--- src/rtl/spike_aer_encoder.sv ---
// Spike-vector to address-event (AER) serializer.
// Captures 4-bit spike vectors from the LIF stage with a timestamp. It emits one
// {channel, timestamp} packet per set bit, in ascending channel order, into a small
// FIFO that drains over a valid/ready stream. Samples that arrive while the capture
// slot is still busy are dropped, and their spikes are counted.
module spike_aer_encoder #(
  parameter int DEPTH = 8,
  parameter int TS_W  = 8
) (
  input  logic            clk,
  input  logic            rst,
  input  logic [3:0]      spikes_in,
  input  logic            spikes_valid,
  output logic            evt_valid,
  input  logic            evt_ready,
  output logic [1:0]      evt_addr,
  output logic [TS_W-1:0] evt_ts,
  output logic            overflow,
  output logic [7:0]      drop_count,
  output logic            busy
);

  localparam int AW = $clog2(DEPTH);

  logic [TS_W-1:0] ts;
  logic [3:0]      pend;
  logic [TS_W-1:0] pend_ts;

  logic [1:0]      mem_addr [DEPTH];
  logic [TS_W-1:0] mem_ts   [DEPTH];
  logic [AW-1:0]   wr_ptr;
  logic [AW-1:0]   rd_ptr;
  logic [AW:0]     count;

  logic       full;
  logic       pop;
  logic       push;
  logic [1:0] low_idx;
  logic [3:0] low_bit;
  logic       single;
  logic       slot_free;
  logic       sample_hot;
  logic       capture;
  logic       drop;
  logic [2:0] spike_pop;
  logic [8:0] drop_sum;

  // Serializer selection, capture/drop decisions and output presentation.
  always_comb begin
    low_idx = 2'd0;
    if (pend[0])      low_idx = 2'd0;
    else if (pend[1]) low_idx = 2'd1;
    else if (pend[2]) low_idx = 2'd2;
    else if (pend[3]) low_idx = 2'd3;
    low_bit = 4'b0001 << low_idx;

    full      = (count == (AW+1)'(DEPTH));
    evt_valid = (count != '0);
    pop       = evt_valid && evt_ready;
    push      = (pend != 4'd0) && (!full || pop);

    single     = (pend != 4'd0) && ((pend & (pend - 4'd1)) == 4'd0);
    slot_free  = (pend == 4'd0) || (single && push);
    sample_hot = spikes_valid && (spikes_in != 4'd0);
    capture    = sample_hot && slot_free;
    drop       = sample_hot && !slot_free;

    spike_pop = {2'b00, spikes_in[0]} + {2'b00, spikes_in[1]}
              + {2'b00, spikes_in[2]} + {2'b00, spikes_in[3]};
    drop_sum  = {1'b0, drop_count} + {6'd0, spike_pop};

    evt_addr = evt_valid ? mem_addr[rd_ptr] : 2'd0;
    evt_ts   = evt_valid ? mem_ts[rd_ptr]   : '0;
    busy     = (pend != 4'd0) || evt_valid;
  end

  // Free-running timestamp, wraps naturally at its width.
  always_ff @(posedge clk) begin
    if (rst) ts <= '0;
    else     ts <= ts + TS_W'(1);
  end

  // Pending vector: a fresh capture replaces it, otherwise each push retires the lowest bit.
  always_ff @(posedge clk) begin
    if (rst) begin
      pend    <= 4'd0;
      pend_ts <= '0;
    end else if (capture) begin
      pend    <= spikes_in;
      pend_ts <= ts;
    end else if (push) begin
      pend    <= pend & ~low_bit;
    end
  end

  // FIFO pointers and occupancy; the extra occupancy bit separates full from empty.
  always_ff @(posedge clk) begin
    if (rst) begin
      wr_ptr <= '0;
      rd_ptr <= '0;
      count  <= '0;
    end else begin
      if (push) wr_ptr <= wr_ptr + AW'(1);
      if (pop)  rd_ptr <= rd_ptr + AW'(1);
      case ({push, pop})
        2'b10:   count <= count + (AW+1)'(1);
        2'b01:   count <= count - (AW+1)'(1);
        default: count <= count;
      endcase
    end
  end

  // FIFO storage needs no reset because the outputs are gated by occupancy.
  always_ff @(posedge clk) begin
    if (push) begin
      mem_addr[wr_ptr] <= low_idx;
      mem_ts[wr_ptr]   <= pend_ts;
    end
  end

  // Overload reporting: a sticky flag and a saturating dropped-spike count.
  always_ff @(posedge clk) begin
    if (rst) begin
      overflow   <= 1'b0;
      drop_count <= 8'd0;
    end else if (drop) begin
      overflow   <= 1'b1;
      drop_count <= drop_sum[8] ? 8'd255 : drop_sum[7:0];
    end
  end

endmodule

--- config.mk ---
export PLATFORM = asap7
export DESIGN_NAME = spike_aer_encoder
export DESIGN_NICKNAME = d
export VERILOG_FILES = /design/src/rtl/spike_aer_encoder.sv
export SDC_FILE = /design/constraint.sdc
export NUM_CORES = 1
export LEC_CHECK = 0
export BUFFER_PORTS_ARGS = -buffer_cell BUFx3_ASAP7_75t_R
export CORE_MARGIN = 1
export CORE_UTILIZATION = 40
export CORNER = BC
export DETAILED_ROUTE_END_ITERATION = 12
export SLEW_MARGIN = 10
export SYNTH_ARGS = -nofsm -noshare
export SYNTH_HDL_FRONTEND = slang
export SYNTH_SLANG_ARGS = --single-unit
--- constraint.sdc ---
# times in ps, capacitances in fF
create_clock -name clk -period 460 [get_ports clk]
set_input_delay 92 -clock clk [delete_from_list [all_inputs] [get_ports clk]]
set_output_delay 92 -clock clk [all_outputs]
set_load 5 [all_outputs]
==> out/qor.csv, run 1 <==
stage;metric;value;unit
floorplanning;floorplan.die.width;16.7;um
finish;final_nets;685;
setup_path;crit_path_max_fanout;27;
floorplanning;floorplan.initialDensity;40.4;%
global_route;grt_max_degree;76;
routing;vias;5570;
power_and_ir_drop;total_power;1.76;mW
placement;number_of_buffers_added_on_ports;28;
sta;max_clock_freq;2630;MHz
yosys;yosysSeqAreaShare;41.3;%
routing;wire_per_inst;1.94;um
routing;route.antenna.remaining_nets;0;
routing;first_iter_violations;177;
setup_path;worstReg2RegEnd;count[3]$_SDFFE_PP0P_;
worst_hold_path;min-delay-path-class;reg -> reg;
sta;worst_slew_margin_rel;48.3;%
global_route;gr-usage-all-layers;6.83;%
finish;finalNonFillerCells;791;
cts;cts.hold.buffers_added;0;
floorplanning;dieArea;278;um^2
yosys;synth-seq-cells;122;
worst_hold_path;timing.hold.worst_endpoint;overflow$_SDFFE_PP0P_;
yosys;synth_largest_type_area_fraction;41.3;%
global_route;first_global_vias;5069;
routing;final_routed_wirelength_across_all_metal_layers;1540;um
power_and_ir_drop;power_switching_share;31.1;%
setup_path;critical_path.endpoint_type;primary output;
sta;timing.final.setup_violations;0;
power_and_ir_drop;netSwitchingPower;0.546;mW
cts;cts_bufs_inserted;17;
cts;cts_max_path_buffers;2;
yosys;synth_async_sr_flop_share;0;%
power_and_ir_drop;share_of_power_burned_in_combinational_logic;36.7;%
setup_path;timing.reg2reg.setup_slack;187;ps
yosys;synthTopCellsByArea;DFFHQNx1, NAND2x1, OA21x2;
cts;tritoncts;built;
placement;dp.final_hpwl;1000;um
sta;summed_negative_setup_slack_over_all_endpoints;0;ps
routing;via_density_per_instance;7.04;
sta;maxSlewViolCount;0;
yosys;post_synth_num_cell_types;39;
yosys;synth.yosys.warnings;1;
setup_path;cp_slowest_stage_delay;47;ps
sta;hold_viol;0;
setup_path;r2r.worst_path.cells;8;
routing;dr_wl_m3;742;um
finish;layout-drive-gt1-share;33.8;%
yosys;syn_nets;682;
global_route;grt-ovfl-total;0;
yosys;postSynthAreaPerCell;0.129;um^2
power_and_ir_drop;power.internal;1.21;mW
sta;min_period;381;ps
setup_path;worst-endpoint-required;368;ps
power_and_ir_drop;clkPwrFrac;24.9;%
routing;detail_route.wirelength.m2;666;um
yosys;syn-cell-area;86.1;um^2
setup_path;setup.worst_path.start_class;register;
cts;post-cts-setup-buffers;0;
power_and_ir_drop;power.density_cell_area;19000;mW/mm^2
setup_path;critical_path_class;reg -> out;
sta;rsz0062_at_grt;false;
yosys;synth.largest_area_cell;DFFHQNx1;
power_and_ir_drop;vdd_ir_drop_max;0.00375;V
finish;n_fill_cell;1059;
setup_path;slowest_stage;INVx1;
placement;gp_congestion;0.527;
run_status;status;finished clean;
setup_path;worst_path_cell_trace;BUFx3, INVx1, OA211x2, OR3x1, OA211x2, BUFx3;
floorplanning;chipHeight;16.7;um
setup_path;worst-path-buf-inv;3;
cts;clk_transition_reported_paths;11;ps
worst_hold_path;holdCritStartpoint;overflow$_SDFFE_PP0P_;
yosys;netlist_instances;669;
worst_hold_path;hold-path-cell-count;1;
cts;cts_resized;0;
setup_path;crit_family;buffers and inverters;
routing;firstDrtPassIters;4;
placement;placed_cells;761;
cts;clock_tree.root_cell;BUFx4;
finish;antenna-diode-count;0;
routing;m4WireLength;99;um
floorplanning;floorplan.core_area;213;um^2
sta;max_slew.worst_pin.slew;166;ps
routing;remaining_drc_errors;0;
yosys;ys.flop_type;DFFHQNx1;
floorplanning;num_rows;54;
setup_path;critPathArrivalTime;289;ps
power_and_ir_drop;static-leakage-power;60.8;nW
setup_path;regToRegStartpoint;count[3]$_SDFFE_PP0P_;
cts;cts_htree_levels;4;
finish;syn_to_final_growth;7.28;%
power_and_ir_drop;seq_power_share;38.5;%
floorplanning;num_io_pins;29;
sta;final_min_period_over_clock_period;82.8;%
cts;clock_latency_on_the_worst_skew_pair;62;ps
sta;fin_worst_skew;4.61;ps
cts;tritoncts_sink_count;122;
job;max_capacitance_violation_count;0;
global_route;grt_first_pass_wirelength;2450;um
routing;highest_layer;M5;
[per-stage QoR]
stage               hold WS [ps]  area [um^2]  utilization, %  worst slack (ps)
floorplan                   35.3         86.1               -               154
global placement            36.3         87.5            41.0               133
detailed placement          36.8         87.5            41.0               128
CTS                         37.2         92.4            43.3              80.0
global route                38.4         92.4            43.3              68.3
finish                      36.8         92.4            43.3              79.1
[cell usage in the layout, fill, tap and decap left out, drive strengths merged, types with 2 or more instances in the layout]
cell    count
XOR2        5
OR3        31
BUF        60
NAND2     124
AOI21       5
XNOR2       2
OR5         2
OA211      54
INV        77
AND2       24
AOI211      4
OR4        12
AND3       22
AO21       24
AND4        5
FA          5
OA21       69
OR2         3
DFFHQN    122
OAI21      10
NOR2       16
[Yosys cell counts (3+ instances only)]
library cell	count
OA211x2	54
AOI21x1	5
AND4x1	4
AOI211x1	4
BUFx6f	8
AO21x1	23
NAND2x1	124
OR4x2	6
OA21x2	69
XOR2x2	5
AND2x2	24
BUFx2	25
FAx1	5
OR4x1	6
AND3x1	20
OR3x1	31
BUFx3	9
NOR2x1	15
OR2x2	3
INVx1	77
OAI21x1	10
DFFHQNx1	122
[flip-flops by register name, indices dropped and copies added, names as in the netlist, 3 cells and up, named ones only]
signal	cells
count	4
drop_count	8
wr_ptr	3
pend	4
mem_ts	64
mem_addr	16
pend_ts	8
rd_ptr	3
ts	8
[area by class of cell]
type / count / area, um^2 / share of cell area (%)
Clock buffer: 30 / 4.93 / 5.33
Timing Repair Buffer: 30 / 2.68 / 2.90
Multi-Input combinational cell: 424 / 42.7 / 46.2
Inverter: 77 / 3.37 / 3.65
Tap cell: 108 / 3.15 / 3.41
Sequential cell: 122 / 35.6 / 38.5
[layer usage]
metal  global-route usage [%]  up-vias
M1                          -     2220
M2                       15.9     3065
M3                       13.5      256
M4                       1.96       29
M5                       1.93        0
M6                          0        0
M7                          0        -
[power groups by stage]
stage | Combinational, mW | Clock (mW) | Sequential (mW)
after floorplan | 0.569 | 0 | 0.677
after global placement | 0.640 | 0 | 0.687
after detailed placement | 0.643 | 0 | 0.688
after CTS | 0.645 | 0.442 | 0.676
after global routing | 0.671 | 0.455 | 0.682
final | 0.644 | 0.437 | 0.676
[how the worst max path moves through the flow]
stage,to,from,slack (ps),cells after the start
finish,evt_addr[0],register,79,6
global route,evt_addr[1],register,68,6
CTS,evt_addr[1],register,80,6
floorplan,drop_count[1]$_SDFFE_PP0P_,spikes_in[1],154,9
detailed placement,drop_count[1]$_SDFFE_PP0P_,spikes_in[0],128,10
global placement,drop_count[1]$_SDFFE_PP0P_,spikes_in[0],133,10
[logic make-up (layout without fill, tap and decap cells)]
kind of cell | Yosys count | in the layout | synth area share (%)
fa+ha+maj | 6 | 6 | 1.34
xor+xnor | 7 | 7 | 1.30
compound gates | 169 | 169 | 21.4
flops | 122 | 122 | 41.3
buf+inv | 123 | 137 | 9.14
simple gates | 242 | 242 | 25.5
Power figures use the tool's default switching activity.
==> run 2, diff against run 1 <==
==> constraint.sdc (replaced) <==
# times in ps, capacitances in fF
create_clock -name clk -period 310 [get_ports clk]
set_input_delay 62 -clock clk [delete_from_list [all_inputs] [get_ports clk]]
set_output_delay 62 -clock clk [all_outputs]
set_load 5 [all_outputs]
==> run 2 against run 1 <==
Against the previous run: clock skew up 0.063 ps; combinational power up 50%; register-to-register slack worse by 130 ps; utilization up 1.1 points.
==> out/qor.csv, run 2 (synthesis gave the netlist of run 1 again) <==
stage;metric;value;unit;change
run_status;status;finished clean;;
sta;max_slew.worst_pin.slew;77.5;ps;-88.0 ps
setup_path;regToRegStartpoint;pend[0]$_SDFFE_PP0P_;;
routing;detail_route.wirelength.m2;706;um;+6.0%
power_and_ir_drop;power.internal;1.90;mW;+57%
setup_path;worst-endpoint-required;248;ps;-120 ps
setup_path;critPathArrivalTime;242;ps;-47 ps
placement;dp.final_hpwl;1050;um;+4.6%
cts;tritoncts;built;;
sta;fin_worst_hold_slack;11.6;ps;-25.2 ps
finish;layout.cells.most_common_list;NAND2x1, DFFHQNx1, INVx1, OA21x2, OA211x2;;
setup_path;setup.worst_path.start_class;register;;
global_route;grt-ovfl-total;0;;unchanged
routing;via_density_per_instance;6.93;;-1.6%
power_and_ir_drop;static-leakage-power;63.7;nW;+4.7%
setup_path;slowest_stage;DFFHQNx2;;
sta;summed_negative_setup_slack_over_all_endpoints;0;ps;unchanged
cts;clock_tree.root_cell;BUFx4;;
floorplanning;floorplan.initialDensity;40.4;%;unchanged
finish;largest_register_ff_count;64;;unchanged
routing;firstDrtPassIters;3;;-1
setup_path;cp_slowest_stage_delay;49;ps;about the same
finish;final_nets;696;;+1.6%
sta;max_clock_freq;3290;MHz;
floorplanning;floorplan.core_area;213;um^2;unchanged
power_and_ir_drop;power.density_cell_area;28900;mW/mm^2;+52%
floorplanning;num_rows;54;;unchanged
cts;tritoncts_sink_count;122;;unchanged
routing;route.antenna.remaining_nets;0;;unchanged
floorplanning;num_io_pins;29;;unchanged
power_and_ir_drop;clkPwrFrac;27.8;%;+2.9 points
setup_path;worstReg2RegEnd;count[3]$_SDFFE_PP0P_;;
finish;syn_to_final_growth;9.94;%;
routing;final_routed_wirelength_across_all_metal_layers;1610;um;+4.5%
placement;number_of_buffers_added_on_ports;28;;unchanged
finish;final_common_cell;NAND2x1;;
finish;top_regs;mem_ts: 64 flops, mem_addr: 16 flops;;
job;max_capacitance_violation_count;0;;unchanged
power_and_ir_drop;vdd_ir_drop_max;0.00662;V;+76%
routing;wire_per_inst;2.00;um;+2.9%
global_route;first_global_vias;5025;;-0.87%
finish;n_fill_cell;1051;;-0.76%
setup_path;r2r.worst_path.cells;8;;unchanged
global_route;busiest_layer;M2;;
power_and_ir_drop;netSwitchingPower;0.834;mW;+53%
power_and_ir_drop;power_switching_share;30.5;%;-0.57 points
sta;min_period;304;ps;
floorplanning;dieArea;278;um^2;unchanged
finish;regMostFlops;mem_ts;;
global_route;grt_first_pass_wirelength;2510;um;+2.4%
finish;multi_input_comb_area;42.7;um^2;unchanged
routing;m4WireLength;110;um;+11%
finish;layout-drive-gt1-share;35.5;%;+1.7 points
global_route;grt_max_degree;39;;-49%
sta;timing.final.setup_violations;0;;unchanged
routing;vias;5566;;-0.072%
sta;worst_slew_margin_rel;75.8;%;+27 points
floorplanning;chipHeight;16.7;um;unchanged
sta;rsz0062_at_grt;false;;
cts;cts.hold.buffers_added;0;;unchanged
power_and_ir_drop;total_power;2.73;mW;+56%
power_and_ir_drop;seq_power_share;36.8;%;-1.7 points
cts;cts_htree_levels;4;;unchanged
cts;clock_latency_on_the_worst_skew_pair;62;ps;about the same
sta;fin_worst_skew;4.67;ps;+0.0625 ps
global_route;grtUsagem3;13.9;%;+0.39 points
setup_path;critical_path.endpoint_type;primary output;;
setup_path;crit_path_max_fanout;37;;+37%
cts;post-cts-setup-buffers;0;;unchanged
sta;maxSlewViolCount;0;;unchanged
finish;finish.instance_area;94.7;um^2;+2.5%
routing;first_iter_violations;140;;-21%
placement;gp_congestion;0.525;;-0.23%
power_and_ir_drop;share_of_power_burned_in_combinational_logic;35.4;%;-1.3 points
finish;antenna-diode-count;0;;unchanged
global_route;gr-usage-all-layers;7.07;%;+0.24 points
sta;hold_viol;0;;unchanged
finish;regArea;35.6;um^2;about the same
worst_hold_path;min-delay-path-class;in -> reg;;
floorplanning;floorplan.die.width;16.7;um;unchanged
cts;cts_bufs_inserted;17;;unchanged
setup_path;critical_path_class;reg -> out;;
cts;cts_max_path_buffers;2;;unchanged
global_route;m4_usage;2.27;%;+0.31 points
setup_path;setup.worst_path.end;evt_ts[2];;
placement;post_dp_cell_area;88.6;um^2;+1.3%
cts;clk_transition_reported_paths;11;ps;about the same
setup_path;timing.reg2reg.setup_slack;60;ps;-127 ps
sta;final_min_period_over_clock_period;98.2;%;
routing;remaining_drc_errors;0;;unchanged
routing;dr_wl_m3;765;um;+3.1%
global_route;grtUsagem2;16.7;%;+0.78 points
setup_path;worst_path_cell_trace;BUFx6f, OA211x2, OR3x1, AND3x1, BUFx3;;
run 2: cell count changes in the layout (fill, tap and decap cells not counted), sizes merged:
cell and delta:
INV +2, BUF +10
run 2: routing by layer:
| layer | vias to the layer above | share of wire, % |
|---|---|---|
| M2 | 3056 | 44 |
| M6 | 0 | 0 |
| M4 | 25 | 6.9 |
| M3 | 242 | 48 |
| M7 | - | 0 |
| M5 | 0 | 1.4 |
| M1 | 2243 | - |
run 2: power by group through the flow:
stage	Combinational, mW	Sequential (mW)	Clock, mW
finish	0.968	1.01	0.758
detailed placement	0.963	1.02	0
global placement	0.957	1.02	0
CTS	0.967	1.00	0.764
global route	1.01	1.01	0.785
floorplan	0.844	1.00	0
run 2: stage by stage:
stage | worst slack, ps | util [%] | instances
after floorplan | 33.5 | - | 669
after global placement | 17.8 | 41.5 | 772
after detailed placement | 15.1 | 41.5 | 772
after CTS | 3.80 | 44.3 | 803
after global routing | 0.0875 | 44.4 | 803
final | 5.67 | 44.4 | 803
run 2: layout make-up:
cell class                      instances  share of cell area [%]
Tap cell                              108                    3.33
Timing Repair Buffer                   41                    4.22
Multi-Input combinational cell        424                    45.1
Inverter                               77                    3.59
Clock inverter                          2                   0.154
Clock buffer                           29                    6.02
Sequential cell                       122                    37.6
run 2: repair_timing:
action / in CTS / in global routing
gates resized for setup: 4 / 6
endpoints found under the setup margin: 4 / 3
gates cloned: 0 / 0
run 2: worst min-delay path by stage:
| stage | startpoint | endpoint | cells past startpoint |
|---|---|---|---|
| 3_3_place_gp | overflow$_SDFFE_PP0P_ | overflow$_SDFFE_PP0P_ | 1 |
| 2_1_floorplan | overflow$_SDFFE_PP0P_ | overflow$_SDFFE_PP0P_ | 1 |
| 4_1_cts | rst | overflow$_SDFFE_PP0P_ | 2 |
| 5_1_grt | rst | overflow$_SDFFE_PP0P_ | 2 |
| 6_report | rst | overflow$_SDFFE_PP0P_ | 2 |
| 3_5_place_dp | overflow$_SDFFE_PP0P_ | overflow$_SDFFE_PP0P_ | 1 |
run 2: worst max-delay path: cells and delay by family, from the launching register on:
| family | cells | cell delay (ps) |
|---|---|---|
| flip-flops | 1 | 49 |
| buffers and inverters | 2 | 39 |
| AO/OA/AOI/OAI | 1 | 37 |
| AND/OR/NAND/NOR | 2 | 34 |
==> run 3, diff against run 2 <==
--- a/config.mk
+++ b/config.mk
@@ -10,6 +10,7 @@
 export CORE_UTILIZATION = 40
 export CORNER = BC
 export DETAILED_ROUTE_END_ITERATION = 12
+export SETUP_SLACK_MARGIN = 40.0
 export SLEW_MARGIN = 10
 export SYNTH_ARGS = -nofsm -noshare
 export SYNTH_HDL_FRONTEND = slang
==> run 3 against run 2 <==
Against the previous run: clock skew shrank 0.37 ps; global-route usage grew 0.40 points; clock-buffer cell count shrank 2; critical path depth grew 2.
==> out/qor.csv, run 3 (synthesis gave the netlist of run 1 again) <==
stage;metric;value;unit;change
finish;final_util;45.4;%;+1.0 points
finish;antenna-diode-count;0;;unchanged
routing;wire_per_inst;2.05;um;+2.4%
cts;clock_tree.root_cell;BUFx4;;
job;max_capacitance_violation_count;0;;unchanged
power_and_ir_drop;power_switching_share;30.3;%;-0.22 points
finish;layout-drive-gt1-share;36.8;%;+1.2 points
finish;final_common_cell;NAND2x1;;
global_route;grt_max_degree;27;;-31%
routing;dr_wl_m3;793;um;+3.7%
finish;final_nets;702;;+0.86%
global_route;first_global_vias;5121;;+1.9%
finish;finalNonFillerCells;810;;+0.87%
finish;layout.cells.most_common_list;NAND2x1, DFFHQNx1, INVx1, OA21x2, OA211x2;;
setup_path;critPathArrivalTime;241;ps;about the same
power_and_ir_drop;netSwitchingPower;0.868;mW;+4.1%
sta;rsz0062_at_grt;true;;
cts;tritoncts;built;;
setup_path;critical_path.endpoint_type;primary output;;
floorplanning;floorplan.initialDensity;40.4;%;unchanged
placement;number_of_buffers_added_on_ports;28;;unchanged
finish;top_regs;mem_ts: 64 flops, mem_addr: 16 flops;;
setup_path;setup.worst_path.start_class;register;;
routing;m4WireLength;132;um;+20%
sta;worst_slew_margin_rel;60.6;%;-15 points
floorplanning;num_io_pins;29;;unchanged
worst_hold_path;hold-path-cell-count;2;;unchanged
sta;hold_viol;0;;unchanged
sta;timing.final.setup_violations;0;;unchanged
power_and_ir_drop;static-leakage-power;66.8;nW;+4.9%
setup_path;worst-endpoint-required;248;ps;about the same
cts;cts_max_path_buffers;2;;unchanged
finish;largest_register_ff_count;64;;unchanged
cts;cts.hold.buffers_added;0;;unchanged
placement;gp_congestion;0.530;;+0.95%
routing;final_routed_wirelength_across_all_metal_layers;1660;um;+3.3%
routing;via_density_per_instance;7.02;;+1.3%
sta;final_min_period_over_clock_period;97.8;%;-0.36 points
sta;fin_worst_skew;4.29;ps;-0.374 ps
sta;max_slew.worst_pin.slew;126;ps;+48.6 ps
setup_path;critical_path_class;reg -> out;;
cts;clock_latency_on_the_worst_skew_pair;62;ps;about the same
placement;dp.final_hpwl;1020;um;-2.7%
floorplanning;floorplan.die.width;16.7;um;unchanged
floorplanning;chipHeight;16.7;um;unchanged
run_status;status;finished clean;;
cts;cts_htree_levels;4;;unchanged
worst_hold_path;min-delay-path-class;in -> reg;;
power_and_ir_drop;power.density_cell_area;29600;mW/mm^2;+2.6%
finish;n_fill_cell;1000;;-4.9%
finish;regMostFlops;mem_ts;;
routing;remaining_drc_errors;0;;unchanged
routing;first_iter_violations;102;;-27%
routing;route.antenna.remaining_nets;0;;unchanged
power_and_ir_drop;vdd_ir_drop_max;0.00611;V;-7.7%
setup_path;crit_path_max_fanout;19;;-49%
routing;vias;5685;;+2.1%
global_route;gr-usage-all-layers;7.47;%;+0.40 points
cts;clk_transition_reported_paths;11;ps;about the same
finish;syn_to_final_growth;12.4;%;
floorplanning;floorplan.core_area;213;um^2;unchanged
global_route;grt_first_pass_wirelength;2630;um;+4.7%
placement;placed_cells;769;;-0.39%
cts;tritoncts_sink_count;122;;unchanged
power_and_ir_drop;share_of_power_burned_in_combinational_logic;36.4;%;+1.0 points
routing;firstDrtPassIters;4;;+1
floorplanning;num_rows;54;;unchanged
routing;detail_route.wirelength.m2;700;um;-0.85%
power_and_ir_drop;power.internal;2.00;mW;+5.2%
global_route;grt-ovfl-total;0;;unchanged
power_and_ir_drop;seq_power_share;34.9;%;-1.9 points
sta;max_clock_freq;3300;MHz;+0.37%
floorplanning;dieArea;278;um^2;unchanged
setup_path;r2r.worst_path.cells;8;;unchanged
sta;maxSlewViolCount;0;;unchanged
cts;cts_bufs_inserted;17;;unchanged
sta;min_period;303;ps;-1.11 ps
power_and_ir_drop;clkPwrFrac;28.6;%;+0.8 points
==> run 3: power groups by stage <==
stage	Sequential (mW)	Combinational, mW	Clock (mW)
floorplan	1.00	0.844	0
global placement	1.02	0.962	0
detailed placement	1.02	0.969	0
CTS	1.00	1.05	0.826
global route	1.01	1.09	0.847
finish	1.00	1.04	0.820
==> run 3: cell type report <==
class                           count  area (um^2)  area share [%]
Clock inverter                      5        0.365           0.377
Inverter                           77         3.46            3.57
Sequential cell                   122         35.6            36.8
Clock buffer                       27         6.05            6.25
Multi-Input combinational cell    424         42.7            44.1
Tap cell                          108         3.15            3.25
Timing Repair Buffer               47         5.48            5.66
==> run 3: worst paths after layout <==
| path | from | to | slack [ps] |
|---|---|---|---|
| min reg2reg | overflow$_SDFFE_PP0P_ | overflow$_SDFFE_PP0P_ | 37 |
| min | rst | overflow$_SDFFE_PP0P_ | 11 |
| max reg2reg | pend[0]$_SDFFE_PP0P_ | count[3]$_SDFFE_PP0P_ | 61 |
| max | register | evt_ts[0] | 7 |
==> run 3: metrics by stage <==
step	cell area, um^2	total power, mW	hold WS (ps)	TNS (ps)	setup WS, ps
floorplan	86.2	1.85	35.3	0	41.4
global placement	88.5	1.98	36.5	0	18.4
detailed placement	88.5	1.99	36.4	0	18.0
CTS	96.8	2.87	10.4	0	8.13
global route	96.8	2.94	9.70	-1.48	-1.09
finish	96.8	2.86	11.5	0	6.78
==> run 3: metal layers <==
metal  track usage, %  part of all wire, %
M4               2.27                  8.0
M5               2.02                  1.9
M6                  0                    0
M7                  0                    0
M3               14.2                   48
M2               18.1                   42
==> run 3: timing repair <==
action / in CTS / in global routing
gates resized for setup: 11 / 1
setup buffers: 4 / 0
pin swaps: 1 / 1
cloned: 5 / 0
endpoints found under the setup margin: 11 / 11
==> run 3: worst max-delay path: stages, from the launching register on <==
cell	delay (ps)
DFFHQNx2	49
BUFx3	19
BUFx16f	20
NAND2x1	7
OA211x2	27
OR3x1	20
AND3x1	13
BUFx3	16
